$ cat config.mk
export PLATFORM = asap7
export DESIGN_NAME = alu_addsub_sequencer
export DESIGN_NICKNAME = d
export VERILOG_FILES = /design/src/rtl/alu_addsub_sequencer.sv
export SDC_FILE = /design/constraint.sdc
export NUM_CORES = 1
export LEC_CHECK = 0
export ABC_AREA = 1
export BUFFER_PORTS_ARGS = -buffer_cell BUFx2_ASAP7_75t_R
export CAP_MARGIN = 20
export CELL_PAD_IN_SITES_DETAIL_PLACEMENT = 1
export CELL_PAD_IN_SITES_GLOBAL_PLACEMENT = 2
export CORE_AREA = 1 1 10.6 10.8
export CORNER = BC
export CTS_CLUSTER_DIAMETER = 8
export DETAILED_ROUTE_END_ITERATION = 10
export DIE_AREA = 0 0 11.6 11.8
export PLACE_DENSITY_LB_ADDON = 0.1
export SETUP_SLACK_MARGIN = 40.0
export SYNTH_ARGS = -nofsm -noshare
export SYNTH_HDL_FRONTEND = slang
export SYNTH_SLANG_ARGS = --single-unit
$ cat constraint.sdc
# times in ps, capacitances in fF
create_clock -name clk -period 230 [get_ports clk]
set_input_delay 11.5 -clock clk [delete_from_list [all_inputs] [get_ports clk]]
set_output_delay 11.5 -clock clk [all_outputs]
set_load 5 [all_outputs]
$ cat src/rtl/alu_addsub_sequencer.sv
// Command sequencer and result stage around an external ripple adder/subtractor; ADD/SUB take one adder pass, ADC/SBC may take two.
// Result valid one or two cycles after accept; holds result and cmd_ready=0 while res_ready is low.
module alu_addsub_sequencer #(
  parameter int WIDTH = 8
) (
  input  logic             clk,
  input  logic             rst,
  input  logic             cmd_valid,
  output logic             cmd_ready,
  input  logic [1:0]       cmd_op,
  input  logic [WIDTH-1:0] cmd_a,
  input  logic [WIDTH-1:0] cmd_b,
  output logic [WIDTH-1:0] as_a,
  output logic [WIDTH-1:0] as_b,
  output logic             as_c_in,
  input  logic [WIDTH-1:0] as_sum,
  input  logic             as_c_out,
  output logic             res_valid,
  input  logic             res_ready,
  output logic [WIDTH-1:0] res_sum,
  output logic             res_c,
  output logic             res_v,
  output logic             res_z,
  output logic             res_n,
  output logic             carry_flag
);

  typedef enum logic [1:0] {
    S_IDLE  = 2'd0,
    S_PASS1 = 2'd1,
    S_PASS2 = 2'd2,
    S_DONE  = 2'd3
  } state_t;

  localparam logic [1:0] OP_ADD = 2'b00;
  localparam logic [1:0] OP_SUB = 2'b01;
  localparam logic [1:0] OP_ADC = 2'b10;
  localparam logic [1:0] OP_SBC = 2'b11;

  typedef struct packed {
    logic [1:0]       op;
    logic [WIDTH-1:0] a;
    logic [WIDTH-1:0] b;
  } cmd_t;

  typedef struct packed {
    logic [WIDTH-1:0] sum;
    logic             c;
    logic             v;
    logic             z;
    logic             n;
  } res_t;

  state_t           state_q, state_d;
  cmd_t             cmd_q, cmd_d;
  logic [WIDTH-1:0] sum1_q, sum1_d;
  logic             c1_q, c1_d;
  res_t             res_q, res_d;
  logic             carry_q, carry_d;

  logic             finish;
  logic [WIDTH-1:0] fin_sum;
  logic             fin_c;
  logic             need_pass2;
  logic             a_msb, b_msb, r_msb;

  always_comb begin
    state_d    = state_q;
    cmd_d      = cmd_q;
    sum1_d     = sum1_q;
    c1_d       = c1_q;
    res_d      = res_q;
    carry_d    = carry_q;
    as_a       = '0;
    as_b       = '0;
    as_c_in    = 1'b0;
    finish     = 1'b0;
    fin_sum    = as_sum;
    fin_c      = as_c_out;
    cmd_ready  = (state_q == S_IDLE) && !rst;
    // A second pass applies the stored carry: +1 for ADC with C set, -1 for SBC with borrow pending.
    need_pass2 = ((cmd_q.op == OP_ADC) && carry_q) || ((cmd_q.op == OP_SBC) && !carry_q);

    case (state_q)
      S_IDLE: begin
        if (cmd_valid && cmd_ready) begin
          cmd_d.op = cmd_op;
          cmd_d.a  = cmd_a;
          cmd_d.b  = cmd_b;
          state_d  = S_PASS1;
        end
      end
      S_PASS1: begin
        as_a    = cmd_q.a;
        as_b    = cmd_q.b;
        as_c_in = cmd_q.op[0];
        sum1_d  = as_sum;
        c1_d    = as_c_out;
        if (need_pass2) begin
          state_d = S_PASS2;
        end else begin
          finish  = 1'b1;
          state_d = S_DONE;
        end
      end
      S_PASS2: begin
        // c_in=1 inverts B: all-ones becomes +0 (+1 carry), one becomes -1.
        as_a    = sum1_q;
        as_b    = (cmd_q.op == OP_ADC) ? {WIDTH{1'b1}} : {{(WIDTH-1){1'b0}}, 1'b1};
        as_c_in = 1'b1;
        fin_c   = (cmd_q.op == OP_ADC) ? (c1_q | as_c_out) : (c1_q & as_c_out);
        finish  = 1'b1;
        state_d = S_DONE;
      end
      S_DONE: begin
        if (res_ready) begin
          state_d = S_IDLE;
        end
      end
      default: state_d = S_IDLE;
    endcase

    a_msb = cmd_q.a[WIDTH-1];
    b_msb = cmd_q.b[WIDTH-1];
    r_msb = fin_sum[WIDTH-1];

    if (finish) begin
      res_d.sum = fin_sum;
      res_d.c   = fin_c;
      res_d.z   = (fin_sum == '0);
      res_d.n   = r_msb;
      res_d.v   = (cmd_q.op[0] ? (a_msb != b_msb) : (a_msb == b_msb)) && (r_msb != a_msb);
      carry_d   = fin_c;
    end
  end

  always_ff @(posedge clk) begin
    if (rst) begin
      state_q <= S_IDLE;
      cmd_q   <= '0;
      sum1_q  <= '0;
      c1_q    <= 1'b0;
      res_q   <= '0;
      carry_q <= 1'b0;
    end else begin
      state_q <= state_d;
      cmd_q   <= cmd_d;
      sum1_q  <= sum1_d;
      c1_q    <= c1_d;
      res_q   <= res_d;
      carry_q <= carry_d;
    end
  end

  assign res_valid  = (state_q == S_DONE);
  assign res_sum    = res_q.sum;
  assign res_c      = res_q.c;
  assign res_v      = res_q.v;
  assign res_z      = res_q.z;
  assign res_n      = res_q.n;
  assign carry_flag = carry_q;

endmodule

# Word level (Yosys, flattened, before mapping)
# Cells that the tools add are included.
[totals] in_bits=31 out_inout_bits=32 word_cells=48 ff_bits=41
[op_classes] n_eq_ne=10 bitwise=2 n_reduce_logical=12 mux=13
[ops] operator="8-bit case mux with 2 select lines" n=2
[ops] operator="2-bit == test, second input constant" n=4
[ops] operator="8-bit zero test" n=1
[ops] operator="8-bit 2-to-1 mux" n=1
[ops] operator="2-bit case mux with 4 select lines" n=1
[ops] operator="1-bit logical AND" n=5
[ops] operator="1-bit 2-to-1 mux" n=5
[ops] operator="2-bit 2-to-1 mux" n=2
[ops] operator="2-bit by 1-bit != test with 1-bit output, second input constant" n=2
[ops] operator="1-bit case mux with 2 select lines" n=2
[ops] operator="2-bit AND reduction" n=2
[ops] operator="2-bit by 1-bit == test with 1-bit output, second input constant" n=1
[ops] operator="1-bit zero test" n=2
[ops] operator="2-bit zero test" n=1
[ops] operator="1-bit != test" n=2
[ops] operator="1-bit AND" n=1
[ops] operator="1-bit == test" n=1
[ops] operator="1-bit logical OR" n=1
[ops] operator="1-bit OR" n=1

# Logic depth before layout (Yosys ltp)
# Gate-level depths: netlist of run 1.
[depth] word_depth=5 mapped_depth=7 ltp_nobuf=6

# Worst setup path after synthesis of run 1
# No wires, ideal clock.
[synth_timing] kind="register to register" startpoint="reg state_q[0]" endpoint="reg cmd_q[0] (netlist bit)" required_ps=214.9 slack_ps=59.8 period_less_slack_ps=170.2 n_path_buf=1 path_stages_with_launch=7 t_arrival_ps=155.1 setup_ps=15.1 path_cell_list="DFFHQNx1 > NAND2x2 > NOR2x2 > NAND2x2 > BUFx12f > OAI21x1 > AOI21x1"
[synth_between] elab_chain_len=4
[synth_rtl] item="from (decl)" line_no="54" text="state_t state_q, state_d;"
[synth_rtl] item="from (signal assigned)" line_no="146" text="state_q <= state_d;"
[synth_rtl] item="2-bit zero test" line_no="80" text="cmd_ready = (state_q == S_IDLE) && !rst;"
[synth_rtl] item="1-bit logical AND" line_no="80"
[synth_rtl] item="net cmd_ready" line_no="9" text="output logic cmd_ready,"
[synth_rtl] item="1-bit logical AND" line_no="86" text="if (cmd_valid && cmd_ready) begin"
[synth_rtl] item="2-bit AND reduction (no source line)"
[synth_rtl] item="to (signal assigned)" line_no="147" text="cmd_q <= cmd_d;"
[synth_rtl] item="to (decl)" line_no="55" text="cmd_t cmd_q, cmd_d;"
# The timed path passes the listed nets, and every way through them passes these cells.
# A chain may end at the register's enable or synchronous reset.

# Worst setup path in the final report of run 1
[layout_timing] startpoint="reg state_q[1]" endpoint="out as_a[2]"
[layout_between] elab_chain_len=2 word_cells_on_any_way=3 classes_between="eq/ne (2); mux (1)"
[layout_rtl] item="2-bit == test / 2-bit by 1-bit == test with 1-bit output (equally long branches)" line_no="84" text="case (state_q)"
[layout_rtl] item="8-bit case mux with 2 select lines (*)" line_no="84"
[layout_rtl] item="to (decl)" line_no="13" text="output logic [WIDTH-1:0] as_a,"
# Every way passes the cells marked *; elsewhere a longest branch is shown, timed or not.

==> results of run 1 <==
-- registers in the layout, summed over array words and instances (netlist names) --
| name | count |
|---|---|
| res_sum | 8 |
| c1_q | 1 |
| res_v | 1 |
| state_q | 2 |
| sum1_q | 8 |
| res_z | 1 |
| a_msb | 1 |
| cmd_q | 16 |
| b_msb | 1 |
| carry_flag | 1 |
-- worst paths after layout --
kind | start | to
hold / removal | as_sum[5] | sum1_q[5]
setup / recovery | state_q[1] | as_a[2]
hold reg to reg | cmd_q[3] | cmd_q[3]
setup reg to reg | state_q[1] | res_sum[0]
-- critical path, cell delays in order, from the launching register on --
cell and delay [ps]:
DFFHQNx2_ASAP7_75t_R 50, INVx3_ASAP7_75t_R 12, NOR2x2_ASAP7_75t_R 13, INVx3_ASAP7_75t_R 12
BUFx6f_ASAP7_75t_R 16, OAI22x1_ASAP7_75t_R 10, BUFx3_ASAP7_75t_R 18
-- synthesized netlist by cell type (all sizes together) --
cell type  count
NOR2          21
AO21           9
XOR2           1
DFFHQN        40
AOI21         22
NOR3           1
OAI21         32
AND2          13
OA211          8
OAI22          8
BUF           15
AND3           1
XNOR2          1
NAND2         21
AOI22          1
INV           26
-- cell families (layout without fill, tap and decap cells) --
kind of cell | Yosys count | count (layout) | share of synthesized area [%]
buffers and inverters | 41 | 182 | 9.85
flip-flops | 40 | 40 | 38.3
XOR/XNOR | 2 | 2 | 1.05
AO/OA/AOI/OAI | 80 | 80 | 30.6
AND/OR/NAND/NOR | 57 | 57 | 20.2
-- power breakdown --
group / internal, mW / switching, mW
clock network: 0.0946 / 0.101
logic: 0.218 / 0.239
registers: 0.337 / 0.0392
total: 0.650 / 0.380
-- routing by layer --
| layer | wire length (um) | GRT usage, % |
|---|---|---|
| M7 | 0 | 0 |
| M3 | 323 | 12.9 |
| M5 | 30 | 2.05 |
| M6 | 0 | 0 |
| M4 | 43 | 2.30 |
| M2 | 252 | 12.9 |
-- final cells by class --
type                    count  area [sq um]  share of cell area, %
well taps                  72          2.10                   4.79
multi-input cells         139          16.0                   36.5
flip-flops and latches     40          11.7                   26.7
clock inverters             2         0.190                  0.432
clock buffers               6         0.802                   1.83
repair buffers            148          11.8                   26.9
inverters                  26          1.22                   2.79
-- timing repair --
item	4_1_cts	5_1_grt
gates resized for setup	18	11
gates cloned	0	1
hold endpoints to repair	38	1
pin swaps	1	2
endpoints found under the setup margin	16	30
hold buffers	58	1
setup buffers	8	9
-- per-stage QoR --
stage	setup WS, ps	util (%)
2_1_floorplan	59.8	-
3_3_place_gp	48.8	39.1
3_5_place_dp	49.7	39.1
4_1_cts	40.2	46.0
5_1_grt	35.4	47.2
6_report	43.1	47.2
==> Implementation_results.wiki, run 1 <==
{| class="wikitable"
! Metric !! Value
|-
| Result of the run || complete, no violations
|-
| Final period utilization || ~81%
|-
| Proportion of synthesized chip area in sequential cells || 38.3%
|-
| Top-level I/O count || 63
|-
| DRT antenna net count || 0
|-
| Overall track demand over capacity in global routing || 6.18%
|-
| Number of CTS-inserted buffers || 5
|-
| Worst voltage drop across the vdd grid || between 5 and 6 mV
|-
| Port bufs || 62
|-
| Die Wd || approximately 12 um
|-
| Leading cell types by total area after synthesis || DFFHQNx1_ASAP7_75t_R, OAI21x1_ASAP7_75t_R, AOI21x1_ASAP7_75t_R, NAND2x1_ASAP7_75t_R, NOR2x2_ASAP7_75t_R
|-
| Layout Nets || between 300 and 400
|-
| Placed cell count || approximately 350
|-
| Worst-case reg-to-reg path depth || 8
|-
| Post-layout total power || 1.03 mW
|-
| PwrDens || approximately 23000 nW/um^2
|-
| Iter 0 DRT Violations || 42
|-
| Minimum period implied by the final worst setup slack || ~190 ps
|-
| Fraction of post-synthesis cell area in the top cell type by area || between 30% and 40%
|-
| CTS Root Cell || BUFx2_ASAP7_75t_R
|-
| Top fanout value on the critical path || 5
|-
| Gpl congestion || between 0.5 and 0.6
|-
| Total via count after detailed routing || between 2000 and 2500
|-
| Total DRC errors in the routed layout || 0
|-
| Number of cells produced by synthesis || between 200 and 250
|-
| Wire per inst || roughly 1.5 um
|-
| First-pass GRT wire length || around 1.1 mm
|-
| Reg-to-reg setup timing slack || 55 ps
|-
| Depth of the worst hold-timing path || 3
|-
| Fill count || 660
|-
| Clock Skew || 4.20 ps
|-
| Number of antenna diodes || 0
|-
| Count of final max-slew check failures || 0
|-
| Pin count of the biggest net entering global routing || 24
|-
| Clock transition time at the flip-flop clock pins of the worst setup and hold paths || around 33 ps
|-
| Share of post-route cells with drive strength above 1 || between 50% and 60%
|-
| Final cell count without fillers || between 400 and 500
|-
| Total congestion overflow after global routing || 0
|-
| YS warnings || 1
|-
| Post-route worst hold slack || slightly above 2 ps
|-
| Max Clock Freq || between 5000 and 6000 MHz
|-
| Net count of the mapped netlist || between 200 and 300
|-
| Via count of the first global-routing pass || 2463
|-
| Synthesized flop and latch total || 40
|-
| Area of placed instances || 36.4 sq um
|-
| Most common cell after layout, fill and taps aside || BUFx2_ASAP7_75t_R
|-
| Clock network latency to the later pin of the worst-skew pair || a little over 40 ps
|-
| Maximum root-to-sink buffer count || 2
|-
| Initial core utilization || 32.8%
|-
| Launching element type of the critical path || register
|-
| Final instance area || about 44 sq um
|-
| Floorplan die area || roughly 140 sq um
|-
| Arrival time at the worst endpoint || between 150 and 200 ps
|-
| Average cell area after synthesis || roughly 0.14 sq um
|-
| Die Height || between 10 and 15 um
|-
| Vias per Instance || roughly 5.5
|-
| Kind of capture point of the worst setup path || output port
|-
| Combined area of all synthesized cells || 30.5 sq um
|-
| Path type of the worst min-delay path || input port to register
|-
| Critical setup path kind || register to output port
|-
| CTS Sinks || 40
|-
| Slew of the pin with the lowest slew margin || approximately 54 ps
|-
| Final hold violations || 0
|-
| Number of H-tree levels || 2
|-
| Max Cap Violations || 0
|-
| WP data required || around 220 ps
|-
| RSZ-0062 raised after global routing || yes
|-
| Number of iterations in the first detailed-routing pass || 3
|-
| Largest area contributor in the netlist || DFFHQNx1_ASAP7_75t_R
|-
| Detailed placer's ending HPWL || 462 um
|-
| CTS tree || done
|-
| Setup tns final || 0 ps
|-
| Final Setup Violations || 0
|-
| Core area || between 90 and 100 sq um
|-
| Number of library cell types mapped by synthesis || 25
|-
| Leak pwr || 27.3 nW
|-
| Max_slew headroom || 83.1%
|-
| Layout area overhead || 43.8%
|-
| Commonest cells after routing, fill and taps aside || BUFx2_ASAP7_75t_R, DFFHQNx1_ASAP7_75t_R, BUFx3_ASAP7_75t_R, OAI21x1_ASAP7_75t_R
|-
| Number of rows in the core area || 36
|-
| Post-detailed-routing wire length || roughly 650 um
|}
Note: power is estimated with default switching activity, not from simulation.
==> inputs of run 2 (changes only) <==
--- a/config.mk
+++ b/config.mk
@@ -10,11 +10,11 @@
 export CAP_MARGIN = 20
 export CELL_PAD_IN_SITES_DETAIL_PLACEMENT = 1
 export CELL_PAD_IN_SITES_GLOBAL_PLACEMENT = 2
-export CORE_AREA = 1 1 10.6 10.8
+export CORE_AREA = 1 1 11.1 11.3
 export CORNER = BC
 export CTS_CLUSTER_DIAMETER = 8
 export DETAILED_ROUTE_END_ITERATION = 10
-export DIE_AREA = 0 0 11.6 11.8
+export DIE_AREA = 0 0 12.1 12.3
 export PLACE_DENSITY_LB_ADDON = 0.1
 export SETUP_SLACK_MARGIN = 40.0
 export SYNTH_ARGS = -nofsm -noshare
==> constraint.sdc (replaced) <==
# times in ps, capacitances in fF
create_clock -name clk -period 151 [get_ports clk]
set_input_delay 7.55 -clock clk [delete_from_list [all_inputs] [get_ports clk]]
set_output_delay 7.55 -clock clk [all_outputs]
set_load 5 [all_outputs]
==> Implementation_results.wiki, run 2 (synthesized netlist as in run 1, its figures left out) <==
{| class="wikitable"
! Metric !! Value
|-
| Placed cell count || about 370
|-
| Post-layout total power || 1.67 mW
|-
| Number of CTS-inserted buffers || 5
|-
| Max Cap Violations || 0
|-
| Wire per inst || around 1.6 um
|-
| Core area || 100 sq um
|-
| PwrDens || approximately 34000 nW/um^2
|-
| Floorplan die area || ~150 sq um
|-
| DRT antenna net count || 0
|-
| Number of H-tree levels || 2
|-
| Minimum period implied by the final worst setup slack || between 150 and 200 ps
|-
| Top fanout value on the critical path || 7
|-
| Result of the run || finished with violations
|-
| Layout area overhead || 62.5%
|-
| Clock transition time at the flip-flop clock pins of the worst setup and hold paths || 26 ps
|-
| Initial core utilization || approximately 30%
|-
| Number of antenna diodes || 0
|-
| Min-Delay Startpoint || res_ready
|-
| Most flop-heavy register || cmd_q
|-
| CTS Sinks || 40
|-
| Final Setup Violations || 57
|-
| Port bufs || slightly above 60
|-
| Path type of the worst min-delay path || input port to register
|-
| Most common cell after layout, fill and taps aside || BUFx2_ASAP7_75t_R
|-
| Worst path setup slack after routing || -28.4 ps
|-
| Die Wd || about 12 um
|-
| Vias per Instance || 5.39
|-
| Reg2reg start || state_q[0]
|-
| Final instance area || around 50 sq um
|-
| Top-level I/O count || 63
|-
| Die Height || 12.3 um
|-
| Launching element type of the critical path || register
|-
| Leak pwr || ~35 nW
|-
| Clock Skew || ~2.6 ps
|-
| Commonest cells after routing, fill and taps aside || BUFx2_ASAP7_75t_R, BUFx3_ASAP7_75t_R, DFFHQNx1_ASAP7_75t_R, OAI21x1_ASAP7_75t_R, BUFx6f_ASAP7_75t_R
|-
| Internal power || 1.07 mW
|-
| Total via count after detailed routing || roughly 2600
|-
| Gpl congestion || 0.520
|-
| CTS Root Cell || BUFx2_ASAP7_75t_R
|-
| Share of total power consumed by net switching || 36.1%
|-
| Layout Nets || 436
|-
| Clock power frac || between 10 and 15%
|-
| Max Clock Freq || 5570 MHz
|-
| Flip-flop count of the largest register, all copies and words added || 16
|-
| First-pass GRT wire length || 1.26 mm
|-
| Maximum root-to-sink buffer count || 2
|-
| RSZ-0062 raised after global routing || yes
|-
| Count of final max-slew check failures || 0
|-
| Number of iterations in the first detailed-routing pass || 2
|-
| Slew of the pin with the lowest slew margin || between 50 and 60 ps
|-
| Launch point of the worst path || state_q[0]
|-
| Net load switching power || around 600 uW
|-
| Area of placed instances || about 38 sq um
|-
| Max_slew headroom || between 80% and 90%
|-
| Number of rows in the core area || 37
|-
| Setup tns final || -1155 ps
|-
| Detailed placer's ending HPWL || 499 um
|-
| CTS tree || done
|-
| Failing checks || negative setup slack
|-
| Part of the power in combinational logic || 53.4%
|-
| Arrival time at the worst endpoint || roughly 170 ps
|-
| Total congestion overflow after global routing || 0
|-
| Via count of the first global-routing pass || about 2800
|-
| Share of post-route cells with drive strength above 1 || between 60 and 70%
|-
| Post-detailed-routing wire length || 754 um
|-
| Final hold violations || 0
|-
| WP data required || roughly 140 ps
|-
| Worst voltage drop across the vdd grid || 7.42 mV
|-
| Clock network latency to the later pin of the worst-skew pair || just under 40 ps
|-
| Final cell count without fillers || 480
|-
| Total DRC errors in the routed layout || 0
|-
| Critical setup path kind || register to output port
|-
| Overall track demand over capacity in global routing || under 10%
|-
| Reg power frac || between 30% and 40%
|-
| Iter 0 DRT Violations || 31
|-
| Final period utilization || 119%
|-
| Kind of capture point of the worst setup path || output port
|-
| Pin count of the biggest net entering global routing || 24
|}
## run 2: layer usage
| layer | routed length [um] | GRT usage (%) | up-vias |
|---|---|---|---|
| M7 | 0 | 0 | - |
| M6 | 0 | 0 | 0 |
| M5 | 34 | 2.15 | 0 |
| M4 | 36 | 2.05 | 37 |
| M3 | 385 | 13.8 | 89 |
| M2 | 298 | 13.5 | 1374 |
| M1 | - | - | 1087 |
## run 2: area by class of cell
class                           count  area, sq um
Tap cell                           74         2.16
Sequential cell                    40         11.7
Inverter                           26         1.22
Clock buffer                        8        0.627
Multi-Input combinational cell    139         16.4
Timing Repair Buffer              193         17.4
Fill cell                         735         50.8
## run 2: path summary, 6_finish.rpt
| path | endpoint | slack [ps] | depth (start not counted) |
|---|---|---|---|
| max | as_b[5] | -28 | 5 |
| max reg2reg | res_sum[3] | -26 | 8 |
| min | state_q[0] | 2 | 5 |
| min reg2reg | cmd_q[4] | 37 | 1 |
## run 2: worst max-delay path, stage by stage, from the launching register on
cell and delay [ps]:
DFFHQNx2_ASAP7_75t_R 56, NAND2x2_ASAP7_75t_R 17, INVx2_ASAP7_75t_R 8, AND2x4_ASAP7_75t_R 17
AO21x2_ASAP7_75t_R 20, BUFx6f_ASAP7_75t_R 14
## run 2: what timing repair did
item | 4_1_cts | 5_1_grt
gates cloned | 4 | 0
endpoints found under the setup margin | 72 | 72
pin swaps | 36 | 14
resized for setup | 77 | 9
endpoints found under the hold margin | 38 | 2
setup buffers | 29 | 8
hold buffers | 62 | 2
## run 2: stage by stage
stage / setup WS [ps] / hold slack, ps / utilization (%)
2_1_floorplan: -17.0 / 3.57 / -
3_3_place_gp: -3.90 / 23.5 / 38.2
3_5_place_dp: -3.11 / 23.8 / 38.2
4_1_cts: -30.1 / 0.398 / 48.2
5_1_grt: -37.6 / 1.11 / 49.4
6_report: -28.4 / 1.93 / 49.4
## run 2: power groups by stage
stage / registers (mW) / clock network [mW] / logic (mW)
2_1_floorplan: 0.589 / 0 / 0.516
3_3_place_gp: 0.590 / 0 / 0.657
3_5_place_dp: 0.590 / 0 / 0.658
4_1_cts: 0.571 / 0.216 / 0.859
5_1_grt: 0.576 / 0.227 / 0.928
6_report: 0.570 / 0.209 / 0.893
==> inputs of run 3 (changes only) <==
--- a/config.mk
+++ b/config.mk
@@ -5,16 +5,15 @@
 export SDC_FILE = /design/constraint.sdc
 export NUM_CORES = 1
 export LEC_CHECK = 0
-export ABC_AREA = 1
 export BUFFER_PORTS_ARGS = -buffer_cell BUFx2_ASAP7_75t_R
 export CAP_MARGIN = 20
 export CELL_PAD_IN_SITES_DETAIL_PLACEMENT = 1
 export CELL_PAD_IN_SITES_GLOBAL_PLACEMENT = 2
-export CORE_AREA = 1 1 11.1 11.3
+export CORE_AREA = 1 1 10.8 11
 export CORNER = BC
 export CTS_CLUSTER_DIAMETER = 8
 export DETAILED_ROUTE_END_ITERATION = 10
-export DIE_AREA = 0 0 12.1 12.3
+export DIE_AREA = 0 0 11.8 12
 export PLACE_DENSITY_LB_ADDON = 0.1
 export SETUP_SLACK_MARGIN = 40.0
 export SYNTH_ARGS = -nofsm -noshare
==> Implementation_results.wiki, run 3 <==
{| class="wikitable"
! Metric !! Value
|-
| Post-detailed-routing wire length || 772 um
|-
| Buffers and inverters on the worst path || 3
|-
| Number of cells produced by synthesis || 196
|-
| Most common cell after layout, fill and taps aside || BUFx2_ASAP7_75t_R
|-
| Slowest library cell on the worst path || DFFHQNx1_ASAP7_75t_R
|-
| Fraction of post-synthesis cell area in the top cell type by area || 40.4%
|-
| Port bufs || just over 60
|-
| Area share of xor/xnor cells in the synthesized design || roughly 1.2%
|-
| Proportion of synthesized chip area in sequential cells || roughly 40%
|-
| Minimum period implied by the final worst setup slack || about 190 ps
|-
| Launching element type of the critical path || register
|-
| Number of library cell types mapped by synthesis || 33
|-
| Average cell area after synthesis || between 0.1 and 0.15 sq um
|-
| Top fanout value on the critical path || 7
|-
| Asr flop ratio synth || 0%
|-
| Clock network latency to the later pin of the worst-skew pair || approximately 40 ps
|-
| Clock transition time at the flip-flop clock pins of the worst setup and hold paths || 30 ps
|-
| Layout Nets || approximately 400
|-
| Total via count after detailed routing || approximately 2500
|-
| Worst path setup slack after routing || -40.1 ps
|-
| CTS tree || done
|-
| Leak pwr || 31.8 nW
|-
| Clock power frac || between 10% and 20%
|-
| Critical path cell sequence || BUFx6f -> BUFx6f -> AND2x4 -> NAND2x2 -> OAI21x1 -> BUFx3
|-
| Combined area of all synthesized cells || around 29 sq um
|-
| Post-synthesis compound-gate area fraction || a little over a quarter
|-
| Largest area contributor in the netlist || DFFHQNx1_ASAP7_75t_R
|-
| Clock Skew || 3.54 ps
|-
| Layout area overhead || 62.3%
|-
| DRT antenna net count || 0
|-
| Internal power || around 1.1 mW
|-
| Top cell types by occurrence after synthesis || DFFHQNx1_ASAP7_75t_R, AO21x1_ASAP7_75t_R, NOR3x1_ASAP7_75t_R, OA211x2_ASAP7_75t_R, NAND2x1_ASAP7_75t_R
|-
| RSZ-0062 raised after global routing || yes
|-
| Fraction of the mapped netlist area in simple logic gates || roughly 22%
|-
| Die Height || between 10 and 15 um
|-
| CTS Sinks || 40
|-
| Commonest cells after routing, fill and taps aside || BUFx2_ASAP7_75t_R, BUFx3_ASAP7_75t_R, DFFHQNx1_ASAP7_75t_R, BUFx6f_ASAP7_75t_R, AO21x1_ASAP7_75t_R
|-
| Slew of the pin with the lowest slew margin || 74.5 ps
|-
| Result of the run || finished with violations
|-
| Arrival time at the worst endpoint || approximately 180 ps
|-
| Iter 0 DRT Violations || 46
|-
| Part of the power in combinational logic || 46.2%
|-
| Number of H-tree levels || 2
|-
| WP data required || between 100 and 150 ps
|-
| Die Wd || 11.8 um
|-
| CTS Root Cell || BUFx2_ASAP7_75t_R
|-
| Total congestion overflow after global routing || 0
|-
| Critical setup path kind || register to output port
|-
| Number of iterations in the first detailed-routing pass || 2
|-
| Max Cap Violations || 0
|-
| Flip-flop count of the largest register, all copies and words added || 16
|-
| Util after Layout || between 40% and 50%
|-
| Share of total power consumed by net switching || 32.9%
|-
| Net count of the mapped netlist || about 230
|-
| Maximum root-to-sink buffer count || 2
|-
| Depth of the worst hold-timing path || 4
|-
| Post-layout total power || 1.65 mW
|-
| Core area || approximately 95 sq um
|-
| Number of antenna diodes || 0
|-
| Max Clock Freq || about 5200 MHz
|-
| Floorplan die area || between 100 and 150 sq um
|-
| Total DRC errors in the routed layout || 0
|-
| Worst-case reg-to-reg path depth || 7
|-
| Detailed placer's ending HPWL || between 400 and 500 um
|-
| Most common cell on crit path || BUFx6f_ASAP7_75t_R
|-
| Count of final max-slew check failures || 0
|-
| Area of placed instances || between 30 and 40 sq um
|-
| Wire per inst || roughly 1.8 um
|-
| Main synth FF type || DFFHQNx1_ASAP7_75t_R
|-
| Most flop-heavy register || cmd_q
|-
| Family with the most delay on the worst path || buffers and inverters
|-
| YS warnings || 1
|-
| Overall track demand over capacity in global routing || 6.71%
|-
| Area share of fa/ha/maj cells after synthesis || 0%
|-
| Final hold violations || 0
|-
| Net load switching power || approximately 540 uW
|-
| Final Setup Violations || 55
|-
| Fill count || ~670
|-
| Number of rows in the core area || 36
|-
| Cell depth of the worst setup path || 6
|-
| Top-level I/O count || 63
|-
| Kind of capture point of the worst setup path || output port
|-
| Main combinational cell family by area after synthesis || compound AO/OA/AOI/OAI gates
|-
| Dominant cell by count in the synthesized netlist || DFFHQNx1_ASAP7_75t_R
|-
| Final period utilization || 127%
|-
| Synthesized flop and latch total || 40
|-
| Via count of the first global-routing pass || between 2000 and 3000
|-
| First-pass GRT wire length || 1.23 mm
|-
| Max_slew headroom || 76.7%
|-
| Leading cell types by total area after synthesis || DFFHQNx1_ASAP7_75t_R, NOR3x1_ASAP7_75t_R, OA211x2_ASAP7_75t_R, AO21x1_ASAP7_75t_R, OAI21x1_ASAP7_75t_R
|-
| Pin count of the biggest net entering global routing || 22
|-
| Initial core utilization || 30.4%
|-
| Reg power frac || 33.9%
|-
| Number of CTS-inserted buffers || 5
|-
| Gpl congestion || roughly 0.53
|-
| Worst voltage drop across the vdd grid || 7.76 mV
|-
| Final instance area || roughly 47 sq um
|-
| Share of post-route cells with drive strength above 1 || between 60% and 70%
|-
| Vias per Instance || between 5 and 6
|-
| Path type of the worst min-delay path || input port to register
|-
| Failing checks || negative setup slack
|-
| PwrDens || ~35000 nW/um^2
|-
| Worst stage delay on the critical path || between 40 and 50 ps
|}
-- run 3: cell types whose count changed after synthesis, moves of 4 or more --
cell and change:
AND2x2_ASAP7_75t_R -4, AND2x4_ASAP7_75t_R -7, AO21x1_ASAP7_75t_R +11, AOI21x1_ASAP7_75t_R -18, BUFx2_ASAP7_75t_R +5, INVx1_ASAP7_75t_R -15
NAND2x1_ASAP7_75t_R -7, NOR2x1_ASAP7_75t_R -9, NOR2x2_ASAP7_75t_R -8, NOR3x1_ASAP7_75t_R +18, OA211x2_ASAP7_75t_R +11, OAI21x1_ASAP7_75t_R -21
OR3x1_ASAP7_75t_R +6, OR3x2_ASAP7_75t_R +4
-- run 3: what timing repair did --
item	CTS	global route
gates resized for setup	85	3
endpoints found under the setup margin	71	72
hold buffers	62	3
hold endpoints to repair	38	3
setup buffers	25	2
gates cloned	5	0
pin swaps	17	6
-- run 3: area by class of cell --
| class | count | area [sq um] | share of cell area (%) |
|---|---|---|---|
| timing repair buffer | 183 | 16.3 | 34.8 |
| multi-input combinational | 121 | 14.6 | 31.1 |
| sequential | 40 | 11.7 | 24.9 |
| tap | 72 | 2.10 | 4.48 |
| inverter | 17 | 1.06 | 2.27 |
| clock buffer | 7 | 1.04 | 2.21 |
| clock inverter | 1 | 0.0729 | 0.156 |
-- run 3: through the flow --
step | setup slack, ps | TNS (ps) | hold slack [ps] | std cells
after floorplan | -15.1 | -141 | 3.41 | 196
after global placement | -16.5 | -406 | 17.2 | 336
after detailed placement | -17.6 | -454 | 17.2 | 336
after CTS | -42.4 | -1213 | 0.166 | 436
after global routing | -46.7 | -1701 | 0.339 | 441
final | -40.1 | -1431 | 1.62 | 441
-- run 3: power by group through the flow --
stage	Clock, mW	Combinational (mW)	Sequential [mW]
3_5_place_dp	0	0.551	0.578
6_report	0.328	0.764	0.561
3_3_place_gp	0	0.549	0.579
5_1_grt	0.343	0.792	0.565
4_1_cts	0.334	0.756	0.561
2_1_floorplan	0	0.445	0.572
-- run 3: metal layers --
metal  wire, um  up-vias  track usage [%]
M3          370      100             13.7
M6            0        0                0
M5           37        0             2.43
M4           54       33             2.83
M7            0        -                0
M1            -     1027                -
M2          309     1360             13.8
-- run 3: worst reg2reg max path, delay by kind of cell, from the launching register on --
family / cells / stage delay, ps
AOI/OAI and AO/OA: 1 / 19
DFF: 1 / 43
and+or+nand+nor: 2 / 49
buffers and inverters: 4 / 65
-- run 3: worst paths after layout --
| path | to | from | slack [ps] |
|---|---|---|---|
| worst max-delay path | as_b[6] | state_q[0] | -40 |
| worst min-delay path | cmd_q[4] | cmd_b[4] | 2 |
| worst max register to register | cmd_q[9] | state_q[0] | -25 |
| worst min register to register | res_z | res_z | 48 |
-- run 3: cell families (layout without fill, tap and decap cells) --
kind of cell	after synthesis	count (layout)
AO/OA/AOI/OAI	66	66
AND/OR/NAND/NOR	52	53
flip-flops	40	40
buffers and inverters	36	208
XOR/XNOR	2	2
